The PDK used here is IHP SG13G2 with a modified .lib file: the timing, capacitance and power values were changed, while the .lef, .gds and wire RC files are unchanged. All results below are for the modified .lib, and differ from what the original PDK gives.

==> config.mk <==
export PLATFORM = ihp-sg13g2
export DESIGN_NAME = block_hit_ctrl
export DESIGN_NICKNAME = d
export VERILOG_FILES = /design/src/rtl/block_hit_ctrl_pkg.sv /design/src/rtl/block_hit_ctrl_ptr.sv /design/src/rtl/block_hit_ctrl.sv
export SDC_FILE = /design/constraint.sdc
export NUM_CORES = 1
export LEC_CHECK = 0
export BUFFER_PORTS_ARGS = -buffer_cell sg13g2_buf_2
export CORE_MARGIN = 20
export CORE_UTILIZATION = 40
export DETAILED_ROUTE_END_ITERATION = 8
export LIB_FILES = /design/modified/sg13g2_stdcell_typ_1p20V_25C.lib
export PLACE_DENSITY = 0.77
export REMOVE_ABC_BUFFERS = 1
export SYNTH_ARGS = -nofsm -noshare
export SYNTH_HDL_FRONTEND = slang
export SYNTH_SLANG_ARGS = --single-unit
==> constraint.sdc <==
create_clock -name clk -period 2.3 [get_ports clk]
set_clock_uncertainty 0.2 [all_clocks]
set_input_delay 0.69 -clock clk [delete_from_list [all_inputs] [get_ports clk]]
set_output_delay 0.69 -clock clk [all_outputs]
set_load 0.02 [all_outputs]
==> src/rtl/block_hit_ctrl_pkg.sv <==
`default_nettype none
// +----------------------------------------------------------------------------+
// | Module   : block_hit_ctrl_pkg                                              |
// | Purpose  : Shared geometry constants, FSM state type and small helpers     |
// |            for the block-row store access controller.                      |
// | Revision : 1.0 - initial release                                           |
// +----------------------------------------------------------------------------+
package block_hit_ctrl_pkg;

  // Store geometry: 15 rows of 13 blocks, triangular initial fill 1+2+...+13.
  localparam int NUM_ROWS    = 15;
  localparam int LINE_WIDTH  = 13;
  localparam int INIT_BLOCKS = 91;

  // Request index widths and remaining-block counter width.
  localparam int ROW_W = 4;
  localparam int COL_W = 4;
  localparam int CNT_W = 7;

  // Controller states, explicitly two bits wide.
  typedef enum logic [1:0] {
    ST_IDLE = 2'd0,
    ST_SEEK = 2'd1,
    ST_RESP = 2'd2
  } hit_state_t;

  // Decrement that sticks at zero so the count can never wrap to 127.
  function automatic logic [CNT_W-1:0] dec_sat(input logic [CNT_W-1:0] v);
    return (v == '0) ? v : v - 1'b1;
  endfunction

endpackage
`default_nettype wire

==> src/rtl/block_hit_ctrl_ptr.sv <==
`default_nettype none
// +----------------------------------------------------------------------------+
// | Module   : block_row_ptr                                                   |
// | Purpose  : Modulo-NUM_ROWS pointer shadowing which store row currently     |
// |            sits at the store line output.                                  |
// | Revision : 1.0 - initial release                                           |
// +----------------------------------------------------------------------------+
module block_row_ptr #(
  parameter int NUM_ROWS = block_hit_ctrl_pkg::NUM_ROWS,
  parameter int PTR_W    = block_hit_ctrl_pkg::ROW_W
) (
  input  logic             clk,
  input  logic             nRst,
  input  logic             inc,
  input  logic             clr,
  output logic [PTR_W-1:0] ptr
);

  localparam logic [PTR_W-1:0] LAST_ROW = PTR_W'(NUM_ROWS - 1);

  // Pointer follows store rotations; clear wins so a reload realigns it to row 0.
  always_ff @(posedge clk or negedge nRst) begin
    if (!nRst) begin
      ptr <= '0;
    end else if (clr) begin
      ptr <= '0;
    end else if (inc) begin
      ptr <= (ptr == LAST_ROW) ? '0 : ptr + 1'b1;
    end
  end

endmodule
`default_nettype wire

==> src/rtl/block_hit_ctrl.sv <==
`default_nettype none
// +----------------------------------------------------------------------------+
// | Module   : block_hit_ctrl                                                  |
// | Purpose  : Owns the rotating block-row store. Serves single-outstanding    |
// |            test-and-clear requests, tracks the remaining block count and   |
// |            forwards the new-game reload to the store.                      |
// | Revision : 1.0 - initial release                                           |
// +----------------------------------------------------------------------------+
module block_hit_ctrl #(
  parameter int NUM_ROWS    = block_hit_ctrl_pkg::NUM_ROWS,
  parameter int LINE_WIDTH  = block_hit_ctrl_pkg::LINE_WIDTH,
  parameter int INIT_BLOCKS = block_hit_ctrl_pkg::INIT_BLOCKS,
  parameter int ROW_W       = block_hit_ctrl_pkg::ROW_W,
  parameter int COL_W       = block_hit_ctrl_pkg::COL_W
) (
  input  logic                  clk,
  input  logic                  nRst,
  input  logic                  new_game,
  input  logic                  req_valid,
  output logic                  req_ready,
  input  logic [ROW_W-1:0]      req_row,
  input  logic [COL_W-1:0]      req_col,
  output logic                  resp_valid,
  output logic                  resp_hit,
  output logic [6:0]            blocks_left,
  output logic                  all_clear,
  input  logic [LINE_WIDTH-1:0] bs_line,
  output logic [LINE_WIDTH-1:0] bs_new_line,
  output logic                  bs_write_line,
  output logic                  bs_next_line,
  output logic                  bs_reset_state
);

  import block_hit_ctrl_pkg::*;

  localparam logic [CNT_W-1:0] INIT_CNT = CNT_W'(INIT_BLOCKS);

  hit_state_t            state;
  hit_state_t            state_next;
  logic [ROW_W-1:0]      row_q;
  logic [COL_W-1:0]      col_q;
  logic [ROW_W-1:0]      ptr;
  logic                  accept;
  logic                  req_row_ok;
  logic                  at_row;
  logic                  col_ok;
  logic                  hit;
  logic [LINE_WIDTH-1:0] col_mask;

  // A request is taken only in IDLE and never in a new-game cycle.
  assign accept     = (state == ST_IDLE) && req_valid && !new_game;
  assign req_row_ok = int'(req_row) < NUM_ROWS;

  // The addressed row is at the store output once the pointer reaches it.
  assign at_row = (state == ST_SEEK) && (ptr == row_q);

  // One-hot column select; an out-of-range column shifts out to all zeros.
  assign col_mask = LINE_WIDTH'(1) << col_q;
  assign col_ok   = int'(col_q) < LINE_WIDTH;
  assign hit      = at_row && col_ok && (|(bs_line & col_mask));

  assign all_clear = (blocks_left == '0);

  // Row pointer mirrors the store: advances on every rotate strobe, zeroed on reload.
  block_row_ptr #(
    .NUM_ROWS (NUM_ROWS),
    .PTR_W    (ROW_W)
  ) u_row_ptr (
    .clk  (clk),
    .nRst (nRst),
    .inc  (bs_next_line),
    .clr  (new_game),
    .ptr  (ptr)
  );

  // State register.
  always_ff @(posedge clk or negedge nRst) begin
    if (!nRst) begin
      state <= ST_IDLE;
    end else begin
      state <= state_next;
    end
  end

  // Next-state logic; new_game aborts whatever is in flight.
  always_comb begin
    state_next = state;
    if (new_game) begin
      state_next = ST_IDLE;
    end else begin
      case (state)
        ST_IDLE: begin
          if (req_valid) begin
            // Rows beyond the store are answered immediately as misses.
            state_next = req_row_ok ? ST_SEEK : ST_RESP;
          end
        end
        ST_SEEK: begin
          if (ptr == row_q) begin
            state_next = ST_RESP;
          end
        end
        ST_RESP: begin
          state_next = ST_IDLE;
        end
        default: begin
          state_next = ST_IDLE;
        end
      endcase
    end
  end

  // Output decode: handshake flags and store strobes, suppressed under new_game.
  always_comb begin
    req_ready      = (state == ST_IDLE);
    resp_valid     = (state == ST_RESP);
    bs_reset_state = new_game;
    bs_next_line   = 1'b0;
    bs_write_line  = 1'b0;
    bs_new_line    = '0;
    // The store lets a write override a reload, so nothing else may strobe now.
    if (!new_game && (state == ST_SEEK)) begin
      if (!at_row) begin
        bs_next_line = 1'b1;
      end else if (hit) begin
        bs_write_line = 1'b1;
        bs_new_line   = bs_line & ~col_mask;
      end
    end
  end

  // Capture the request so the inputs are free once it has been accepted.
  always_ff @(posedge clk or negedge nRst) begin
    if (!nRst) begin
      row_q <= '0;
      col_q <= '0;
    end else if (accept) begin
      row_q <= req_row;
      col_q <= req_col;
    end
  end

  // Result flag: set in the test-and-clear cycle, held until the next response.
  always_ff @(posedge clk or negedge nRst) begin
    if (!nRst) begin
      resp_hit <= 1'b0;
    end else if (new_game) begin
      resp_hit <= 1'b0;
    end else if (accept && !req_row_ok) begin
      resp_hit <= 1'b0;
    end else if (at_row) begin
      resp_hit <= hit;
    end
  end

  // Remaining-block count drops by one for every block actually cleared.
  always_ff @(posedge clk or negedge nRst) begin
    if (!nRst) begin
      blocks_left <= INIT_CNT;
    end else if (new_game) begin
      blocks_left <= INIT_CNT;
    end else if (bs_write_line) begin
      blocks_left <= dec_sat(blocks_left);
    end
  end

endmodule
`default_nettype wire

==> ihp-sg13g2_excerpts/config.mk <==
# From ihp-sg13g2/config.mk (excerpt)
# A value set with ?= is a default, which the design's own settings replace.
export DONT_USE_CELLS += \
sg13g2_lgcp_1 \
sg13g2_sighold \
sg13g2_slgcp_1 \
sg13g2_dfrbp_2
export CORE_MARGIN ?= 17.5
export PLACE_DENSITY ?= 0.65
export MIN_ROUTING_LAYER    ?= Metal2
export MAX_ROUTING_LAYER    ?= Metal5
==> ihp-sg13g2_excerpts/tech.lef <==
# From ihp-sg13g2/lef/sg13g2_tech.lef (excerpt)
LAYER Metal2
  TYPE ROUTING ;
  DIRECTION VERTICAL ;
  PITCH 0.48 ;
  WIDTH 0.20 ;
END Metal2
LAYER Metal3
  TYPE ROUTING ;
  DIRECTION HORIZONTAL ;
  PITCH 0.42 ;
  WIDTH 0.20 ;
END Metal3
LAYER Metal4
  TYPE ROUTING ;
  DIRECTION VERTICAL ;
  PITCH 0.48 ;
  WIDTH 0.20 ;
END Metal4
LAYER Metal5
  TYPE ROUTING ;
  DIRECTION HORIZONTAL ;
  PITCH 0.42 ;
  WIDTH 0.20 ;
END Metal5
# From ihp-sg13g2/lef/sg13g2_stdcell.lef (excerpt)
SITE CoreSite
  CLASS CORE ;
  SIZE 0.48 BY 3.78 ;
END CoreSite
==> ihp-sg13g2_excerpts/setRC.tcl <==
# From ihp-sg13g2/setRC.tcl (excerpt)
# Resistance in kohm and capacitance in pF, per um of wire. Final timing uses extracted values instead.
set_layer_rc -layer Metal2 -resistance 2.53519E-03 -capacitance 1.69121E-04
set_layer_rc -layer Metal3 -resistance 1.54329E-03 -capacitance 1.82832E-04
set_layer_rc -layer Metal4 -resistance 6.31424E-04 -capacitance 1.66454E-04
set_layer_rc -layer Metal5 -resistance 6.84051E-04 -capacitance 8.57431E-05
set_wire_rc -signal -resistance 2.07259E-03 -capacitance 1.73072E-04
set_wire_rc -clock -resistance 2.48603E-03 -capacitance 1.44812E-04
==> ihp-sg13g2_excerpts/modified/cells.lib <==
/* modified .lib (not the original values) */
/* An excerpt, not the whole library; the values are the modified ones that the flow read. It holds,
   for a selection of cell families, the type with the most total area after synthesis of run 1. It
   also covers part of the worst setup path after layout of run 1. Delay tables are given for some
   arcs of that path, cut to the rows and columns near its slews and loads. Further tables are
   examples, with their first few index points only. Everything else is left out. */
/* /design/modified/sg13g2_stdcell_typ_1p20V_25C.lib (modified) */
library (sg13g2_stdcell_typ_1p20V_25C) {
  delay_model : table_lookup;
  capacitive_load_unit (1,pf);
  leakage_power_unit : "1pW";
  time_unit : "1ns";
  voltage_unit : "1V";
  nom_voltage : 1.2;
  power_lut_template (POWER_7x7ds1) {
    variable_1 : input_transition_time;
    variable_2 : total_output_net_capacitance;
  }
  lu_table_template (TIMING_DELAY_7x7ds1) {
    variable_1 : input_net_transition;
    variable_2 : total_output_net_capacitance;
  }
  power_lut_template (passive_POWER_7x1ds1) {
    variable_1 : input_transition_time;
  }
  cell (sg13g2_a21oi_1) {
    area : 9.072;
    cell_leakage_power : 144.241;
    pin (Y) {
      direction : "output";
      function : "!((A1*A2)+B1)";
      timing () {
        related_pin : "A1";
        timing_sense : negative_unate;
        timing_type : combinational;
        cell_rise (TIMING_DELAY_7x7ds1) {
          index_1 ("0.0186, 0.0966");
          index_2 ("0.001, 0.0234, 0.039");
          values ( \
            "0.0511321, 0.194786, 0.292922", \
            "0.0791861, 0.230167, 0.328765" \
          );
        }
      }
    }
    pin (A1) {
      direction : "input";
      capacitance : 0.00301392;
    }
    pin (A2) {
      direction : "input";
      capacitance : 0.00304949;
    }
    pin (B1) {
      direction : "input";
      capacitance : 0.00287829;
    }
  }
  cell (sg13g2_and4_1) {
    area : 14.5152;
    cell_leakage_power : 236.978;
    pin (X) {
      direction : "output";
      function : "(A*B*C*D)";
      timing () {
        related_pin : "A";
        timing_sense : positive_unate;
        timing_type : combinational;
        cell_rise (TIMING_DELAY_7x7ds1) {
          index_1 ("0.0186, 0.0966, 0.174");
          index_2 ("0.001, 0.0234");
          values ( \
            "0.112645, 0.194683", \
            "0.142421, 0.225139", \
            "0.166741, 0.250366" \
          );
        }
      }
    }
    pin (A) {
      direction : "input";
      capacitance : 0.0031281;
    }
    pin (B) {
      direction : "input";
      capacitance : 0.00329444;
    }
    pin (C) {
      direction : "input";
      capacitance : 0.00328837;
    }
    pin (D) {
      direction : "input";
      capacitance : 0.00329888;
    }
  }
  cell (sg13g2_buf_4) {
    area : 14.5152;
    cell_leakage_power : 468.922;
    pin (X) {
      direction : "output";
      function : "A";
    }
    pin (A) {
      direction : "input";
      capacitance : 0.00392428;
    }
  }
  cell (sg13g2_buf_8) {
    area : 23.5872;
    pin (X) {
      direction : "output";
      function : "A";
      timing () {
        related_pin : "A";
        timing_sense : positive_unate;
        timing_type : combinational;
        cell_fall (TIMING_DELAY_7x7ds1) {
          index_1 ("0.0186, 0.0966");
          index_2 ("0.001, 0.1872, 0.312");
          values ( \
            "0.0781706, 0.159444, 0.203734", \
            "0.124246, 0.207019, 0.251384" \
          );
        }
      }
    }
    pin (A) {
      direction : "input";
      capacitance : 0.00907973;
    }
  }
  cell (sg13g2_dfrbpq_1) {
    area : 48.9888;
    cell_leakage_power : 719.828;
    pin (Q) {
      direction : "output";
      function : "IQ";
      timing () {
        related_pin : "CLK";
        timing_sense : non_unate;
        timing_type : rising_edge;
        cell_rise (TIMING_DELAY_7x7ds1) {
          index_1 ("0.0186, 0.0966");
          index_2 ("0.001, 0.0234");
          values ( \
            "0.182885, 0.259221", \
            "0.226843, 0.303851" \
          );
        }
      }
    }
    pin (CLK) {
      direction : "input";
      capacitance : 0.00376676;
      internal_power () {
        rise_power (passive_POWER_7x1ds1) {
          index_1 ("0.0186, 0.0966, 0.174");
          values ( \
            "0.00927931, 0.00895482, 0.008977" \
          );
        }
      }
    }
    pin (D) {
      direction : "input";
      capacitance : 0.00193068;
    }
    pin (RESET_B) {
      direction : "input";
      capacitance : 0.00691786;
    }
    ff (IQ,IQN) {
      clear : "RESET_B'";
      clocked_on : "CLK";
      next_state : "D";
    }
  }
  cell (sg13g2_inv_1) {
    area : 5.4432;
    cell_leakage_power : 66.7834;
    pin (Y) {
      direction : "output";
      function : "!(A)";
      timing () {
        related_pin : "A";
        timing_sense : negative_unate;
        timing_type : combinational;
        cell_rise (TIMING_DELAY_7x7ds1) {
          index_1 ("0.0186, 0.0966");
          index_2 ("0.001, 0.0234");
          values ( \
            "0.0148066, 0.0611258", \
            "0.02868, 0.0917129" \
          );
        }
      }
    }
    pin (A) {
      direction : "input";
      capacitance : 0.00398576;
    }
  }
  cell (sg13g2_mux2_1) {
    area : 18.144;
    cell_leakage_power : 238.949;
    pin (X) {
      direction : "output";
      function : "(!S*A0)+(S*A1)";
      timing () {
        related_pin : "A0";
        timing_sense : positive_unate;
        timing_type : combinational;
        cell_rise (TIMING_DELAY_7x7ds1) {
          index_1 ("0.0186, 0.0966, 0.174");
          index_2 ("0.001, 0.0234");
          values ( \
            "0.0948702, 0.179673", \
            "0.137516, 0.222718", \
            "0.166536, 0.252811" \
          );
        }
      }
      internal_power () {
        related_pin : "S";
        rise_power (POWER_7x7ds1) {
          index_1 ("0.0186, 0.0966, 0.174");
          index_2 ("0.001, 0.0234");
          values ( \
            "0.00762449, 0.00794419", \
            "0.00754776, 0.00785125", \
            "0.00752155, 0.00776557" \
          );
        }
      }
    }
    pin (A0) {
      direction : "input";
      capacitance : 0.00361472;
    }
    pin (A1) {
      direction : "input";
      capacitance : 0.00374999;
    }
    pin (S) {
      direction : "input";
      capacitance : 0.0065654;
    }
  }
  cell (sg13g2_nand2b_1) {
    area : 9.072;
    cell_leakage_power : 120.901;
    pin (Y) {
      direction : "output";
      function : "!(!A_N*B)";
      timing () {
        related_pin : "B";
        timing_sense : negative_unate;
        timing_type : combinational;
        cell_fall (TIMING_DELAY_7x7ds1) {
          index_1 ("0.0186, 0.0966, 0.174");
          index_2 ("0.001, 0.0234");
          values ( \
            "0.0325556, 0.113955", \
            "0.0526054, 0.144451", \
            "0.0648663, 0.170995" \
          );
        }
      }
    }
    pin (A_N) {
      direction : "input";
      capacitance : 0.00253366;
    }
    pin (B) {
      direction : "input";
      capacitance : 0.00341867;
    }
  }
  cell (sg13g2_nand2b_2) {
    area : 14.5152;
    pin (Y) {
      direction : "output";
      function : "!(!A_N*B)";
      timing () {
        related_pin : "A_N";
        timing_sense : positive_unate;
        timing_type : combinational;
        cell_fall (TIMING_DELAY_7x7ds1) {
          index_1 ("0.0186, 0.0966, 0.174");
          index_2 ("0.001, 0.0468");
          values ( \
            "0.0724237, 0.16188", \
            "0.105253, 0.194903", \
            "0.127744, 0.218497" \
          );
        }
      }
    }
    pin (A_N) {
      direction : "input";
      capacitance : 0.00248564;
    }
    pin (B) {
      direction : "input";
      capacitance : 0.0063457;
    }
  }
  cell (sg13g2_nor2_1) {
    area : 7.2576;
    cell_leakage_power : 123.556;
    pin (Y) {
      direction : "output";
      function : "!(A+B)";
    }
    pin (A) {
      direction : "input";
      capacitance : 0.00349678;
    }
    pin (B) {
      direction : "input";
      capacitance : 0.00335692;
    }
  }
  cell (sg13g2_nor2_2) {
    area : 10.8864;
    pin (Y) {
      direction : "output";
      function : "!(A+B)";
      timing () {
        related_pin : "A";
        timing_sense : negative_unate;
        timing_type : combinational;
        cell_rise (TIMING_DELAY_7x7ds1) {
          index_1 ("0.0186, 0.0966, 0.174");
          index_2 ("0.001, 0.0234");
          values ( \
            "0.0445159, 0.120009", \
            "0.0708828, 0.154695", \
            "0.0842872, 0.181625" \
          );
        }
      }
    }
    pin (A) {
      direction : "input";
      capacitance : 0.00667382;
    }
    pin (B) {
      direction : "input";
      capacitance : 0.00644497;
    }
  }
  cell (sg13g2_nor4_2) {
    area : 21.7728;
    pin (Y) {
      direction : "output";
      function : "!(A+B+C+D)";
      timing () {
        related_pin : "C";
        timing_sense : negative_unate;
        timing_type : combinational;
        cell_fall (TIMING_DELAY_7x7ds1) {
          index_1 ("0.0966, 0.174");
          index_2 ("0.001, 0.0468");
          values ( \
            "0.0637306, 0.143991", \
            "0.0819632, 0.185023" \
          );
        }
      }
    }
    pin (A) {
      direction : "input";
      capacitance : 0.00662271;
    }
    pin (B) {
      direction : "input";
      capacitance : 0.00657473;
    }
    pin (C) {
      direction : "input";
      capacitance : 0.00652287;
    }
    pin (D) {
      direction : "input";
      capacitance : 0.00636407;
    }
  }
  cell (sg13g2_o21ai_1) {
    area : 9.072;
    cell_leakage_power : 244.415;
    pin (Y) {
      direction : "output";
      function : "!((A1+A2)*B1)";
      timing () {
        related_pin : "A1";
        timing_sense : negative_unate;
        timing_type : combinational;
        cell_rise (TIMING_DELAY_7x7ds1) {
          index_1 ("0.0186, 0.0966, 0.174");
          index_2 ("0.001, 0.0234");
          values ( \
            "0.0494627, 0.165484", \
            "0.0705577, 0.189464", \
            "0.0842742, 0.209986" \
          );
        }
      }
      internal_power () {
        related_pin : "B1";
        rise_power (POWER_7x7ds1) {
          index_1 ("0.0186, 0.0966");
          index_2 ("0.001, 0.0234");
          values ( \
            "0.00150174, 0.00195714", \
            "0.00136574, 0.00174785" \
          );
        }
      }
    }
    pin (A1) {
      direction : "input";
      capacitance : 0.00502361;
    }
    pin (A2) {
      direction : "input";
      capacitance : 0.00497749;
    }
    pin (B1) {
      direction : "input";
      capacitance : 0.00478235;
    }
  }
  cell (sg13g2_or3_1) {
    area : 12.7008;
    cell_leakage_power : 164.596;
    pin (X) {
      direction : "output";
      function : "(A+B+C)";
      timing () {
        related_pin : "A";
        timing_sense : positive_unate;
        timing_type : combinational;
        cell_rise (TIMING_DELAY_7x7ds1) {
          index_1 ("0.0186, 0.0966, 0.174");
          index_2 ("0.001, 0.0234, 0.039");
          values ( \
            "0.0813411, 0.166568, 0.221643", \
            "0.132857, 0.218581, 0.273605", \
            "0.167881, 0.254981, 0.309957" \
          );
        }
      }
    }
    pin (A) {
      direction : "input";
      capacitance : 0.00373569;
    }
    pin (B) {
      direction : "input";
      capacitance : 0.00363979;
    }
    pin (C) {
      direction : "input";
      capacitance : 0.00346044;
    }
  }
  cell (sg13g2_xnor2_1) {
    area : 14.5152;
    cell_leakage_power : 185.029;
    pin (Y) {
      direction : "output";
      function : "!(A^B)";
      timing () {
        related_pin : "A";
        timing_sense : non_unate;
        timing_type : combinational;
        cell_rise (TIMING_DELAY_7x7ds1) {
          index_1 ("0.0186, 0.0966");
          index_2 ("0.001, 0.0234");
          values ( \
            "0.056028, 0.192007", \
            "0.0843959, 0.22514" \
          );
        }
      }
    }
    pin (A) {
      direction : "input";
      capacitance : 0.00579044;
    }
    pin (B) {
      direction : "input";
      capacitance : 0.00524096;
    }
  }
}
(results with the modified .lib)
After elaboration in Yosys (flattened, before gate mapping)
Cells that the tools add are included.
{ "totals": {"input_bits": 25, "word_cells": 60, "out_inout_bits": 27, "ff_bits": 22} }
{ "classes": {"bitwise": 3, "order_cmp": 2, "reduce_logical": 17, "shift": 1, "eq_ne": 7, "n_mux": 22, "add_sub_neg": 2} }
{ "op_table": {"columns": ["op", "count"], "rows": [
  ["$mux W13", 3],
  ["$and A13 B13 Y13", 2],
  ["$mux W7", 3],
  ["$not A13 Y13", 1],
  ["$reduce_or A13 Y1", 1],
  ["$shl A1 B4 Y13 const A", 1],
  ["$mux W4", 3],
  ["$lt A4 B4 Y1 const B", 2],
  ["$mux W1", 8],
  ["$mux W2", 4],
  ["$logic_and A1 B1 Y1", 7],
  ["$logic_not A7 Y1", 1],
  ["$sub A7 B1 Y7 const B", 1],
  ["$ne A3 B3 Y1 const B", 2],
  ["$add A4 B1 Y4 const B", 1],
  ["$eq A4 B4 Y1", 1],
  ["$eq A4 B4 Y1 const B", 1],
  ["$pmux W2 S2", 1],
  ["$reduce_and A2 Y1", 2],
  ["$reduce_bool A2 Y1", 2],
  ["$reduce_bool A3 Y1", 1],
  ["$eq A2 B1 Y1 const B", 1],
  ["$eq A2 B2 Y1 const B", 1],
  ["$logic_not A1 Y1", 2],
  ["other kinds (2)", 2]
]} }

Logic depth before layout (Yosys ltp)
Gate-level depths: netlist of run 1.
{ "logic_depth": {"depth_word": 9, "ltp_mapped": 9, "mapped_depth_nobuf": 6} }

Cells and area by module
A second synthesis of run 1 with hierarchy kept.
{ "hier_totals": {"hier_cells": 185, "area_unflattened_um2": 2786.8} }
{ "by_module_without_submodules": {"columns": ["mod", "seq_area_each_um2", "area_each_um2", "n_inst", "cells_each"], "rows": [
  ["block_hit_ctrl", 881.8, 2422.1, 1, 163],
  ["block_row_ptr", 196.0, 364.7, 1, 22]
]} }

Worst setup path after synthesis of run 1
Ideal clock, no wire load.
{ "synth_timing": {"path_type": "input -> output", "start": "input port new_game", "end": "output port bs_new_line[10]", "required_ps": 1410, "setup_slack_ps": -196, "n_path_buf": 1, "t_arrival_ps": 1606, "cell_stages": 6, "cell_sequence": "nor2_1 nand2_1 nor3_2 nand2b_1 buf_4 nor2_1"} }
{ "synth_between": {"elab_chain_cells": 3} }
{ "synth_lines": {"columns": ["element", "line", "text"], "rows": [
  ["start: declaration", "block_hit_ctrl.sv:18", "input logic new_game,"],
  ["$logic_not A1 Y1", "block_hit_ctrl.sv:122", "if (!new_game && (state == ST_SEEK)) begin"],
  ["$logic_and A1 B1 Y1", "block_hit_ctrl.sv:122", null],
  ["$mux W13", "block_hit_ctrl.sv:122", null],
  ["end: declaration", "block_hit_ctrl.sv:28", "output logic [LINE_WIDTH-1:0] bs_new_line,"]
]} }
No other way between the ends.

Final worst setup path of run 1
{ "layout_timing": {"start": "input port bs_line[4]", "end": "output port bs_new_line[6]"} }
{ "layout_between": {"elab_chain_cells": 6} }
{ "layout_lines": {"columns": ["element", "line", "text"], "rows": [
  ["start: declaration", "block_hit_ctrl.sv:27", "input logic [LINE_WIDTH-1:0] bs_line,"],
  ["$and A13 B13 Y13", "block_hit_ctrl.sv:60", "assign hit = at_row && col_ok && (|(bs_line & col_mask));"],
  ["$reduce_or A13 Y1", "block_hit_ctrl.sv:60", null],
  ["$logic_and A1 B1 Y1", "block_hit_ctrl.sv:60", null],
  ["$mux W13", "block_hit_ctrl.sv:125", "end else if (hit) begin"],
  ["$mux W13", "block_hit_ctrl.sv:123", "if (!at_row) begin"],
  ["$mux W13", "block_hit_ctrl.sv:122", null]
]} }
No other way between the ends.

Use of the excerpt's cells after synthesis of run 1
{ "synth_cells_by_type": {"columns": ["cell_type", "count", "area_um2"], "rows": [
  ["dfrbpq_1", 22, 1077.8],
  ["mux2_1", 14, 254.0],
  ["o21ai_1", 23, 208.7],
  ["nor2_1", 23, 166.9],
  ["nand2b_1", 12, 108.9],
  ["buf_4", 5, 72.6],
  ["xnor2_1", 5, 72.6],
  ["a21oi_1", 7, 63.5],
  ["inv_1", 11, 59.9],
  ["buf_8", 2, 47.2],
  ["nor4_2", 2, 43.5],
  ["or3_1", 3, 38.1],
  ["and4_1", 2, 29.0],
  ["types not in the excerpt (15)", 57, 553.3],
  ["all cells", 188, 2795.9]
]} }

Slew, load and delay along the final worst setup path of run 1
Extracted parasitics: loads include the wires, and delays are computed at the effective capacitance, not at the whole load.
{ "layout_launch": {"path_type": "input -> output", "input_arrival_ns": 0.6900} }
{ "layout_arcs": {"columns": ["cell_type", "pins", "edge_in_out", "wire_delay_in_ns", "input_slew_ns", "load_cap_pF", "cell_delay_ns"], "rows": [
  ["buf_2", "A to X", "rise to rise", 0.0001, 0.0002, 0.0118, 0.0789],
  ["nor2b_1", "B_N to Y", "rise to rise", 0.0002, 0.0421, 0.0082, 0.1404],
  ["nand2b_1", "B to Y", "rise to fall", 0.0001, 0.0984, 0.0042, 0.0660],
  ["a21oi_1", "A1 to Y", "fall to rise", 0.0000, 0.0390, 0.0076, 0.1013],
  ["nor4_2", "C to Y", "rise to fall", 0.0001, 0.1037, 0.0084, 0.0787],
  ["nand2b_2", "A_N to Y", "fall to fall", 0.0001, 0.0479, 0.0239, 0.1294],
  ["buf_8", "A to X", "fall to fall", 0.0003, 0.0854, 0.0648, 0.1457],
  ["nor2_2", "A to Y", "fall to rise", 0.0005, 0.0497, 0.0135, 0.0990],
  ["buf_8", "A to X", "rise to rise", 0.0003, 0.0862, 0.0258, 0.1220]
]} }
{ "layout_capture": {"t_arrival_ns": 1.6534, "required_ns": 1.4100, "setup_slack_ns": -0.2434} }

(results with the modified .lib)
==> run_results.csv, run 1 <==
group,metric,value,unit
timing,slew_headroom,86.0,%
clocking,hold_buffers,0,
routing,drcViolationCount,0,
worst_setup_path,max_stage_delay,0.15,ns
worst_setup_path,critical-path-slowest-cell,"buf_8",
worst_hold_path,hold_class,"flop to flop",
pwr,powerDensity,259,nW/µm²
global_route,antenna_found_initial,0,
floorplan,coreArea,6590,µm²
placed_design,placed_area,3450,µm²
final_layout,fill_cells,335,
routing,initialDrtViolationCount,87,
routing,drt_pass1_iterations,4,
worst_setup_path,crit_top_cell,"buf_8",
timing,fmax,0.393,GHz
global_route,grt_pass1_wl,10900,µm
placed_design,port_buffers,51,
floorplan,num_tap_cells,0,
floorplan,ios,52,
floorplan,start_util,42.4,%
floorplan,die_h,124,µm
timing,hold_viol,0,
synth,seq_area_frac_synth,38.5,%
worst_setup_path,critPathKind,"input pin to output port",
run,cap_violations,0,
synth,ys.flop_type,"dfrbpq_1",
clocking,numCtsBuffers,5,
global_route,grt_pass1_vias,1630,
final_layout,finalInstanceArea,4030,µm²
worst_setup_path,startpoint_type,"input pin",
clocking,cts_tree,"done",
pwr,vdd_drop_max,2.60,mV
final_layout,insertedDiodeCount,0,
routing,vias_per_cell,5.76,
synth,synth_area_leaders,"dfrbpq_1 (39%), mux2_1 (9.1%), o21ai_1 (7.5%)",
pwr,switching_share,32.2,%
pwr,p_leak,239,nW
worst_setup_path,cp.required,1.41,ns
timing,rsz0062_at_grt,"yes",
pwr,internal_power,0.707,mW
clocking,clkLatencyLatePin,0.25,ns
clocking,cts_htree_levels,2,
global_route,grt_max_degree,9,
timing,setup_ws,-0.243,ns
status,failed_checks,"setup timing",
synth,yosysUniqueCellTypes,28,
pwr,seq_power_share,49.7,%
timing,setup_viol,14,
global_route,track_usage,6.39,%
timing,drv_fanout,0,
synth,yosysTopAreaCellShare,38.5,%
placed_design,placed_cells,269,
worst_hold_path,holdPathStages,2,
placed_design,place_hpwl,5250,µm
final_layout,final_cells,282,
synth,syn_inst,188,
final_layout,nets,307,
synth,synth_top_area_cell,"dfrbpq_1",
clocking,cts.path.max_buffers,2,
timing,period_needed,2.54,ns
placed_design,gp_congestion,0.533,
synth,ys_ff_latch,22,
floorplan,die_area,15300,µm²
synth,synth_top_cells_by_count,"nor2_1 (23), o21ai_1 (23), dfrbpq_1 (22), mux2_1 (14)",
synth,yosys_warnings,1,
status,status,"complete, but fails checks",
timing,period_share,111,%
worst_setup_path,cp_max_fo,8,
clocking,cts_num_sinks,22,
routing,drtAntennaViolNets,0,
pwr,power,1.04,mW
final_layout,area_growth,44.2,%
synth,syn_avg_cell_area,14.9,µm²
worst_setup_path,crit_arrival,1.65,ns
clocking,root_buffer,"buf_4",
worst_setup_path,path_cells,"buf_2 -> nor2b_1 -> nand2b_1 -> a21oi_1 -> nor4_2 -> nand2b_2 -> buf_8 -> nor2_2 -> buf_8",
worst_setup_path,crit_path_end_kind,"output port",
routing,wirelength,7130,µm
timing,tightest_slew,0.351,ns
floorplan,die_x,124,µm
synth,synth_area,2800,µm²
final_layout,drive_gt1_share,31.9,%
pwr,combinationalPowerShare,35.8,%
pwr,clkPwrFrac,14.4,%
global_route,grt_overflow,0,
floorplan,rows,21,
clocking,clk_transition_reported_paths,0.07,ns
routing,post_drt_wl_per_cell,25.3,µm
worst_setup_path,r2r_cells,13,
pwr,switchingPower,0.336,mW
routing,num_vias,1624,
timing,drv_slew,0,
critical path: cells and delay by family:
| kind | cells | cell delay, ns |
|---|---|---|
| buf+inv | 3 | 0.35 |
| compound gates | 1 | 0.10 |
| simple gates | 5 | 0.52 |
layout by cell type (no fill, tap or decap), types with 3 or more instances in the layout:
| cell | count |
|---|---|
| buf_8 | 23 |
| nand3_1 | 6 |
| mux2_1 | 14 |
| dfrbpq_1 | 20 |
| xnor2_1 | 5 |
| nor2b_1 | 9 |
| or3_1 | 3 |
| buf_1 | 35 |
| buf_2 | 36 |
| nor2_2 | 13 |
| nand2_1 | 12 |
| buf_4 | 6 |
| inv_1 | 12 |
| nand2b_1 | 11 |
| a21oi_1 | 6 |
| nor2_1 | 10 |
| nand3b_1 | 8 |
| o21ai_1 | 23 |
metrics by stage:
| step | hold slack (ns) | TNS, ns | util [%] | worst slack, ns |
|---|---|---|---|---|
| after global placement | 0.136 | -3.49 | 52.4 | -0.258 |
| after global routing | 0.185 | -3.83 | 61.2 | -0.302 |
| after CTS | 0.165 | -3.45 | 59.0 | -0.254 |
| after floorplan | 0.138 | -5.63 | - | -0.407 |
| final | 0.158 | -2.96 | 61.2 | -0.243 |
| after detailed placement | 0.144 | -3.69 | 52.4 | -0.279 |
final timing paths:
check	startpoint	endpoint	slack (ns)
worst max-delay path	bs_line[4]	bs_new_line[6]	-0.24
worst min-delay path	resp_hit	resp_hit	0.16
max in group asynchronous	nRst	blocks_left[3]	0.97
worst min register to register	resp_hit	resp_hit	0.16
worst max register to register	col_q[0]	blocks_left[2]	0.20
min in group asynchronous	nRst	blocks_left[4]	0.57
power by group through the flow:
stage                     combinational, mW  sequential (mW)  clock (mW)
after floorplan                       0.189            0.531           0
after global placement                0.298            0.524           0
after detailed placement              0.306            0.524           0
after CTS                             0.357            0.518       0.154
after global routing                  0.404            0.523       0.170
final                                 0.374            0.519       0.151
cells by family (layout without fill, tap and decap cells):
family | count (synthesis) | after routing | synth area share (%)
AOI/OAI and AO/OA | 34 | 34 | 11.4
xor gates and xnor gates | 5 | 5 | 2.60
buffers and inverters | 22 | 116 | 7.46
DFF | 22 | 22 | 38.5
muxes | 14 | 14 | 9.09
and+or+nand+nor | 91 | 91 | 30.9
final cells by class:
type	count	area [µm²]	area share [%]
Clock buffer	5	72.6	1.80
Clock inverter	2	10.9	0.270
Inverter	12	68.9	1.71
Multi-Input combinational cell	144	1570	38.9
Sequential cell	22	1080	26.8
Timing Repair Buffer	97	1230	30.5
layer usage:
metal	global-route usage, %	vias to the layer above	routed length [µm]
Metal3	9.44	55	2890
Metal4	0.428	0	327
Metal1	-	850	-
Metal5	0	-	0
Metal2	16.6	719	3910
flip-flops by register name (all words and copies together) (netlist names):
signal,cells
blocks_left,7
col_q,4
row_q,4
u_row_ptr.ptr,4
state,2
resp_hit,1
what timing repair did:
item | CTS | global route
setup endpoints to repair | 14 | 21
pin swaps | 11 | 8
resized for setup | 34 | 15
gates cloned | 0 | 0
setup buffers | 7 | 1
Note: power is estimated with default switching activity, not from simulation.
==> run 2, diff against run 1 <==
--- a/config.mk
+++ b/config.mk
@@ -5,7 +5,7 @@
 export SDC_FILE = /design/constraint.sdc
 export NUM_CORES = 1
 export LEC_CHECK = 0
-export BUFFER_PORTS_ARGS = -buffer_cell sg13g2_buf_2
+export BUFFER_PORTS_ARGS = -buffer_cell sg13g2_buf_4
 export CORE_MARGIN = 20
 export CORE_UTILIZATION = 40
 export DETAILED_ROUTE_END_ITERATION = 8
(results with the modified .lib)
==> run_results.csv, run 2 (synthesis results as in run 1) <==
group,metric,value,unit
floorplan,ios,52,
routing,initialDrtViolationCount,97,
pwr,vdd_drop_max,2.16,mV
worst_hold_path,hp-start,"resp_hit",
worst_hold_path,holdPathEnd,"resp_hit",
clocking,cts_tree,"done",
placed_design,gp_congestion,0.537,
global_route,grt_pass1_wl,10600,µm
timing,slew_headroom,84.0,%
routing,drt_pass1_iterations,4,
final_layout,seq_area,1080,µm²
run,cap_violations,0,
floorplan,die_x,124,µm
timing,hold_viol,0,
timing,drv_fanout,0,
worst_setup_path,cp_max_fo,7,
final_layout,nets,304,
routing,drtAntennaViolNets,0,
floorplan,start_util,42.4,%
final_layout,area_growth,47.4,%
routing,num_vias,1600,
global_route,grt_overflow,0,
timing,setup_viol,14,
status,status,"complete, but fails checks",
timing,setup_ws,-0.306,ns
worst_setup_path,crit_path_end_kind,"output port",
global_route,grt_max_degree,9,
placed_design,placed_cells,266,
clocking,clkLatencyLatePin,0.26,ns
clocking,hold_buffers,0,
placed_design,port_buffers,51,
worst_setup_path,critPathKind,"input pin to output port",
final_layout,drive_gt1_share,30.5,%
final_layout,insertedDiodeCount,0,
worst_setup_path,crit_arrival,1.72,ns
final_layout,regMostFlops,"blocks_left",
final_layout,fill_cells,336,
floorplan,rows,21,
routing,post_drt_wl_per_cell,24.7,µm
timing,rsz0062_at_grt,"yes",
worst_setup_path,reg2reg_to,"blocks_left[2]",
timing,period_needed,2.61,ns
clocking,cts.path.max_buffers,2,
final_layout,largest_register_ffs,7,
global_route,antenna_found_initial,0,
routing,wirelength,6890,µm
timing,tightest_slew,0.401,ns
worst_hold_path,holdPathStages,2,
timing,setup_tns,-3.71,ns
routing,drcViolationCount,0,
placed_design,place_hpwl,5310,µm
clocking,root_buffer,"buf_4",
timing,fmax,0.384,GHz
clocking,cts_htree_levels,2,
routing,vias_per_cell,5.73,
global_route,track_usage,6.18,%
final_layout,final_cell_mix,"buf_4 (43), buf_1 (37), o21ai_1 (23)",
pwr,powerDensity,255,nW/µm²
worst_setup_path,r2r_slack,0.17,ns
floorplan,coreArea,6590,µm²
global_route,grt_pass1_vias,1655,
floorplan,num_tap_cells,0,
final_layout,multiInputGateArea,1570,µm²
final_layout,layout_commonest_cell,"buf_4",
clocking,cts_num_sinks,22,
clocking,numCtsBuffers,5,
worst_setup_path,r2r-start,"col_q[0]",
timing,period_share,113,%
status,failed_checks,"setup timing",
worst_setup_path,startpoint_type,"input pin",
floorplan,die_area,15300,µm²
worst_hold_path,hold_class,"flop to flop",
pwr,p_leak,232,nW
timing,drv_slew,0,
final_layout,final_cells,279,
worst_setup_path,r2r_cells,11,
floorplan,die_h,124,µm
clocking,clk_transition_reported_paths,0.06,ns
worst_setup_path,cp.required,1.41,ns
==> run 2: cell count changes in the layout (fill, tap and decap cells not counted) <==
cell      change
inv_2         -1
buf_4        +37
inv_1         +1
buf_2        -35
buf_8         -8
buf_1         +2
dfrbpq_2      +1
buf_16        +1
dfrbpq_1      -1
==> run 2: layer usage <==
metal	wire length, µm	vias to the layer above	GRT usage [%]
Metal2	3790	717	15.8
Metal1	-	842	-
Metal4	216	0	0
Metal3	2880	41	9.67
Metal5	0	-	0
==> run 2: area by class of cell <==
type | instances | share of cell area, %
Clock inverter | 2 | 0.264
Timing Repair Buffer | 94 | 32.0
Inverter | 12 | 1.63
Multi-Input combinational cell | 144 | 38.1
Sequential cell | 22 | 26.3
Clock buffer | 5 | 1.76
==> run 2: how the worst max path moves through the flow <==
stage / from / to / slack, ns / depth (start not counted)
after floorplan: bs_line[3] / bs_new_line[0] / -0.41 / 6
after global placement: bs_line[2] / bs_new_line[8] / -0.24 / 9
after detailed placement: bs_line[2] / bs_new_line[1] / -0.30 / 9
after CTS: bs_line[0] / bs_new_line[1] / -0.27 / 8
after global routing: col_q[1] / bs_new_line[8] / -0.39 / 9
final: bs_line[2] / bs_new_line[10] / -0.31 / 9
==> run 2: metrics by stage <==
| stage | area [µm²] | total power [mW] | setup slack (ns) | hold WS [ns] | util, % |
|---|---|---|---|---|---|
| finish | 4120 | 1.05 | -0.306 | 0.161 | 62.5 |
| global route | 4120 | 1.11 | -0.393 | 0.201 | 62.5 |
| CTS | 4050 | 1.03 | -0.275 | 0.169 | 61.4 |
| detailed placement | 3690 | 0.835 | -0.297 | 0.138 | 56.0 |
| global placement | 3690 | 0.831 | -0.243 | 0.153 | 56.0 |
| floorplan | 2650 | 0.721 | -0.407 | 0.138 | - |
==> run 2: repair_timing <==
action	CTS	global route
endpoints found under the setup margin	14	20
gates resized for setup	35	8
gates cloned	0	0
setup buffers	5	3
pin swaps	8	7
==> run 2: report_power, final <==
group          switching, mW  internal, mW
registers             0.0405         0.486
logic                  0.198         0.174
clock network          0.100        0.0523
==> run 2: critical path: stages <==
cell and delay [ns]:
buf_16 0.06, nand3b_1 0.08, mux2_1 0.19, a21oi_2 0.11, nor4_2 0.07, nand2b_2 0.14, buf_8 0.14, nor2_2 0.11
buf_8 0.13
==> run 3, diff against run 2 <==
--- a/config.mk
+++ b/config.mk
@@ -6,6 +6,7 @@
 export NUM_CORES = 1
 export LEC_CHECK = 0
 export BUFFER_PORTS_ARGS = -buffer_cell sg13g2_buf_4
+export CORE_ASPECT_RATIO = 1.5
 export CORE_MARGIN = 20
 export CORE_UTILIZATION = 40
 export DETAILED_ROUTE_END_ITERATION = 8
(results with the modified .lib)
==> run_results.csv, run 3 (synthesis results as in run 1) <==
group,metric,value,unit
clocking,cts_num_sinks,22,
final_layout,final_cell_mix,"buf_4 (40), buf_1 (38), o21ai_1 (23)",
timing,fmax,0.392,GHz
worst_setup_path,critPathKind,"input pin to output port",
global_route,grt_pass1_vias,1485,
pwr,p_leak,232,nW
worst_setup_path,critical-path-slowest-cell,"mux2_1",
timing,tightest_slew,0.392,ns
timing,period_needed,2.55,ns
floorplan,die_area,15400,µm²
worst_setup_path,cp.required,1.41,ns
timing,setup_ws,-0.248,ns
floorplan,die_x,108,µm
clocking,clk_transition_reported_paths,0.06,ns
routing,drcViolationCount,0,
pwr,vdd_drop_max,3.86,mV
worst_setup_path,cp_max_fo,4,
worst_setup_path,crit_arrival,1.66,ns
run,cap_violations,0,
final_layout,insertedDiodeCount,0,
clocking,cts_tree,"done",
final_layout,regMostFlops,"blocks_left",
routing,post_drt_wl_per_cell,23.8,µm
final_layout,area_growth,47.2,%
clocking,root_buffer,"buf_4",
worst_setup_path,path_cells,"buf_16 -> nand3b_1 -> mux2_1 -> a21oi_2 -> nor4_2 -> nand2b_2 -> buf_8 -> nor2_2 -> buf_8",
clocking,hold_buffers,0,
worst_setup_path,crit_path_end_kind,"output port",
floorplan,start_util,42.0,%
placed_design,placed_area,3750,µm²
routing,drt_pass1_iterations,4,
timing,slew_headroom,84.4,%
worst_setup_path,startpoint_type,"input pin",
floorplan,coreArea,6650,µm²
status,failed_checks,"setup timing",
worst_hold_path,holdPathStages,2,
final_layout,largest_register_ffs,7,
global_route,track_usage,5.95,%
global_route,antenna_found_initial,0,
final_layout,multiInputGateArea,1570,µm²
floorplan,die_h,142,µm
final_layout,fill_cells,357,
clocking,numCtsBuffers,5,
final_layout,drive_gt1_share,29.2,%
floorplan,rows,26,
clocking,cts.path.max_buffers,2,
global_route,grt_max_degree,9,
routing,drtAntennaViolNets,0,
worst_setup_path,max_stage_delay,0.17,ns
clocking,cts_htree_levels,2,
status,status,"complete, but fails checks",
timing,drv_fanout,0,
final_layout,nets,306,
worst_setup_path,r2r_cells,10,
final_layout,final_cells,281,
worst_setup_path,crit_top_cell,"buf_8",
final_layout,fin_util,61.9,%
placed_design,port_buffers,51,
global_route,grt_pass1_wl,10000,µm
global_route,grt_overflow,0,
pwr,powerDensity,246,nW/µm²
clocking,clkLatencyLatePin,0.24,ns
routing,initialDrtViolationCount,82,
timing,drv_slew,0,
placed_design,gp_congestion,0.540,
final_layout,finalInstanceArea,4120,µm²
timing,hold_viol,0,
floorplan,num_tap_cells,0,
timing,rsz0062_at_grt,"yes",
final_layout,layout_commonest_cell,"buf_4",
floorplan,ios,52,
routing,vias_per_cell,5.48,
routing,wirelength,6680,µm
timing,period_share,111,%
placed_design,place_hpwl,5510,µm
timing,setup_viol,14,
routing,num_vias,1540,
worst_hold_path,hold_class,"flop to flop",
placed_design,placed_cells,270,
pwr,power,1.01,mW
final_layout,seq_area,1080,µm²
[run 3: worst paths after layout]
check	end	slack, ns	from
setup / recovery	bs_new_line[2]	-0.25	bs_line[5]
max in group asynchronous	row_q[1]	0.92	nRst
setup reg to reg	blocks_left[5]	0.11	col_q[3]
hold reg to reg	resp_hit	0.15	resp_hit
hold / removal	resp_hit	0.15	resp_hit
min in group asynchronous	blocks_left[6]	0.52	nRst
[run 3: repair_timing]
action                                  4_1_cts  5_1_grt
resized for setup                            32        2
hold endpoints to repair                      0        0
endpoints found under the setup margin       14       14
pin swaps                                    15        2
setup buffers                                 3        1
[run 3: metrics by stage]
stage	TNS, ns	hold WS [ns]	setup slack, ns
after floorplan	-5.63	0.138	-0.407
after global placement	-4.58	0.134	-0.325
after detailed placement	-5.10	0.134	-0.385
after CTS	-3.95	0.154	-0.292
after global routing	-4.06	0.180	-0.308
final	-3.27	0.153	-0.248
[run 3: worst max-delay path, delay by kind of cell]
kind	cells	cell delay, ns
buf+inv	3	0.32
simple gates	4	0.37
compound gates	1	0.10
mux	1	0.17
[run 3: power by group]
part / internal, mW / switching (mW)
Combinational: 0.151 / 0.191
Sequential: 0.483 / 0.0388
Clock: 0.0523 / 0.0957
[run 3: area by class of cell]
type | count | share of cell area (%)
Clock buffer | 5 | 1.76
Clock inverter | 2 | 0.265
Inverter | 12 | 1.63
Multi-Input combinational cell | 144 | 38.1
Sequential cell | 22 | 26.2
Timing Repair Buffer | 96 | 32.1
[run 3: layer usage]
| layer | track usage [%] | wire length [µm] | part of all wire [%] |
|---|---|---|---|
| Metal5 | 0 | 0 | 0 |
| Metal4 | 0 | 157 | 2.4 |
| Metal3 | 6.95 | 2300 | 34 |
| Metal2 | 18.7 | 4220 | 63 |
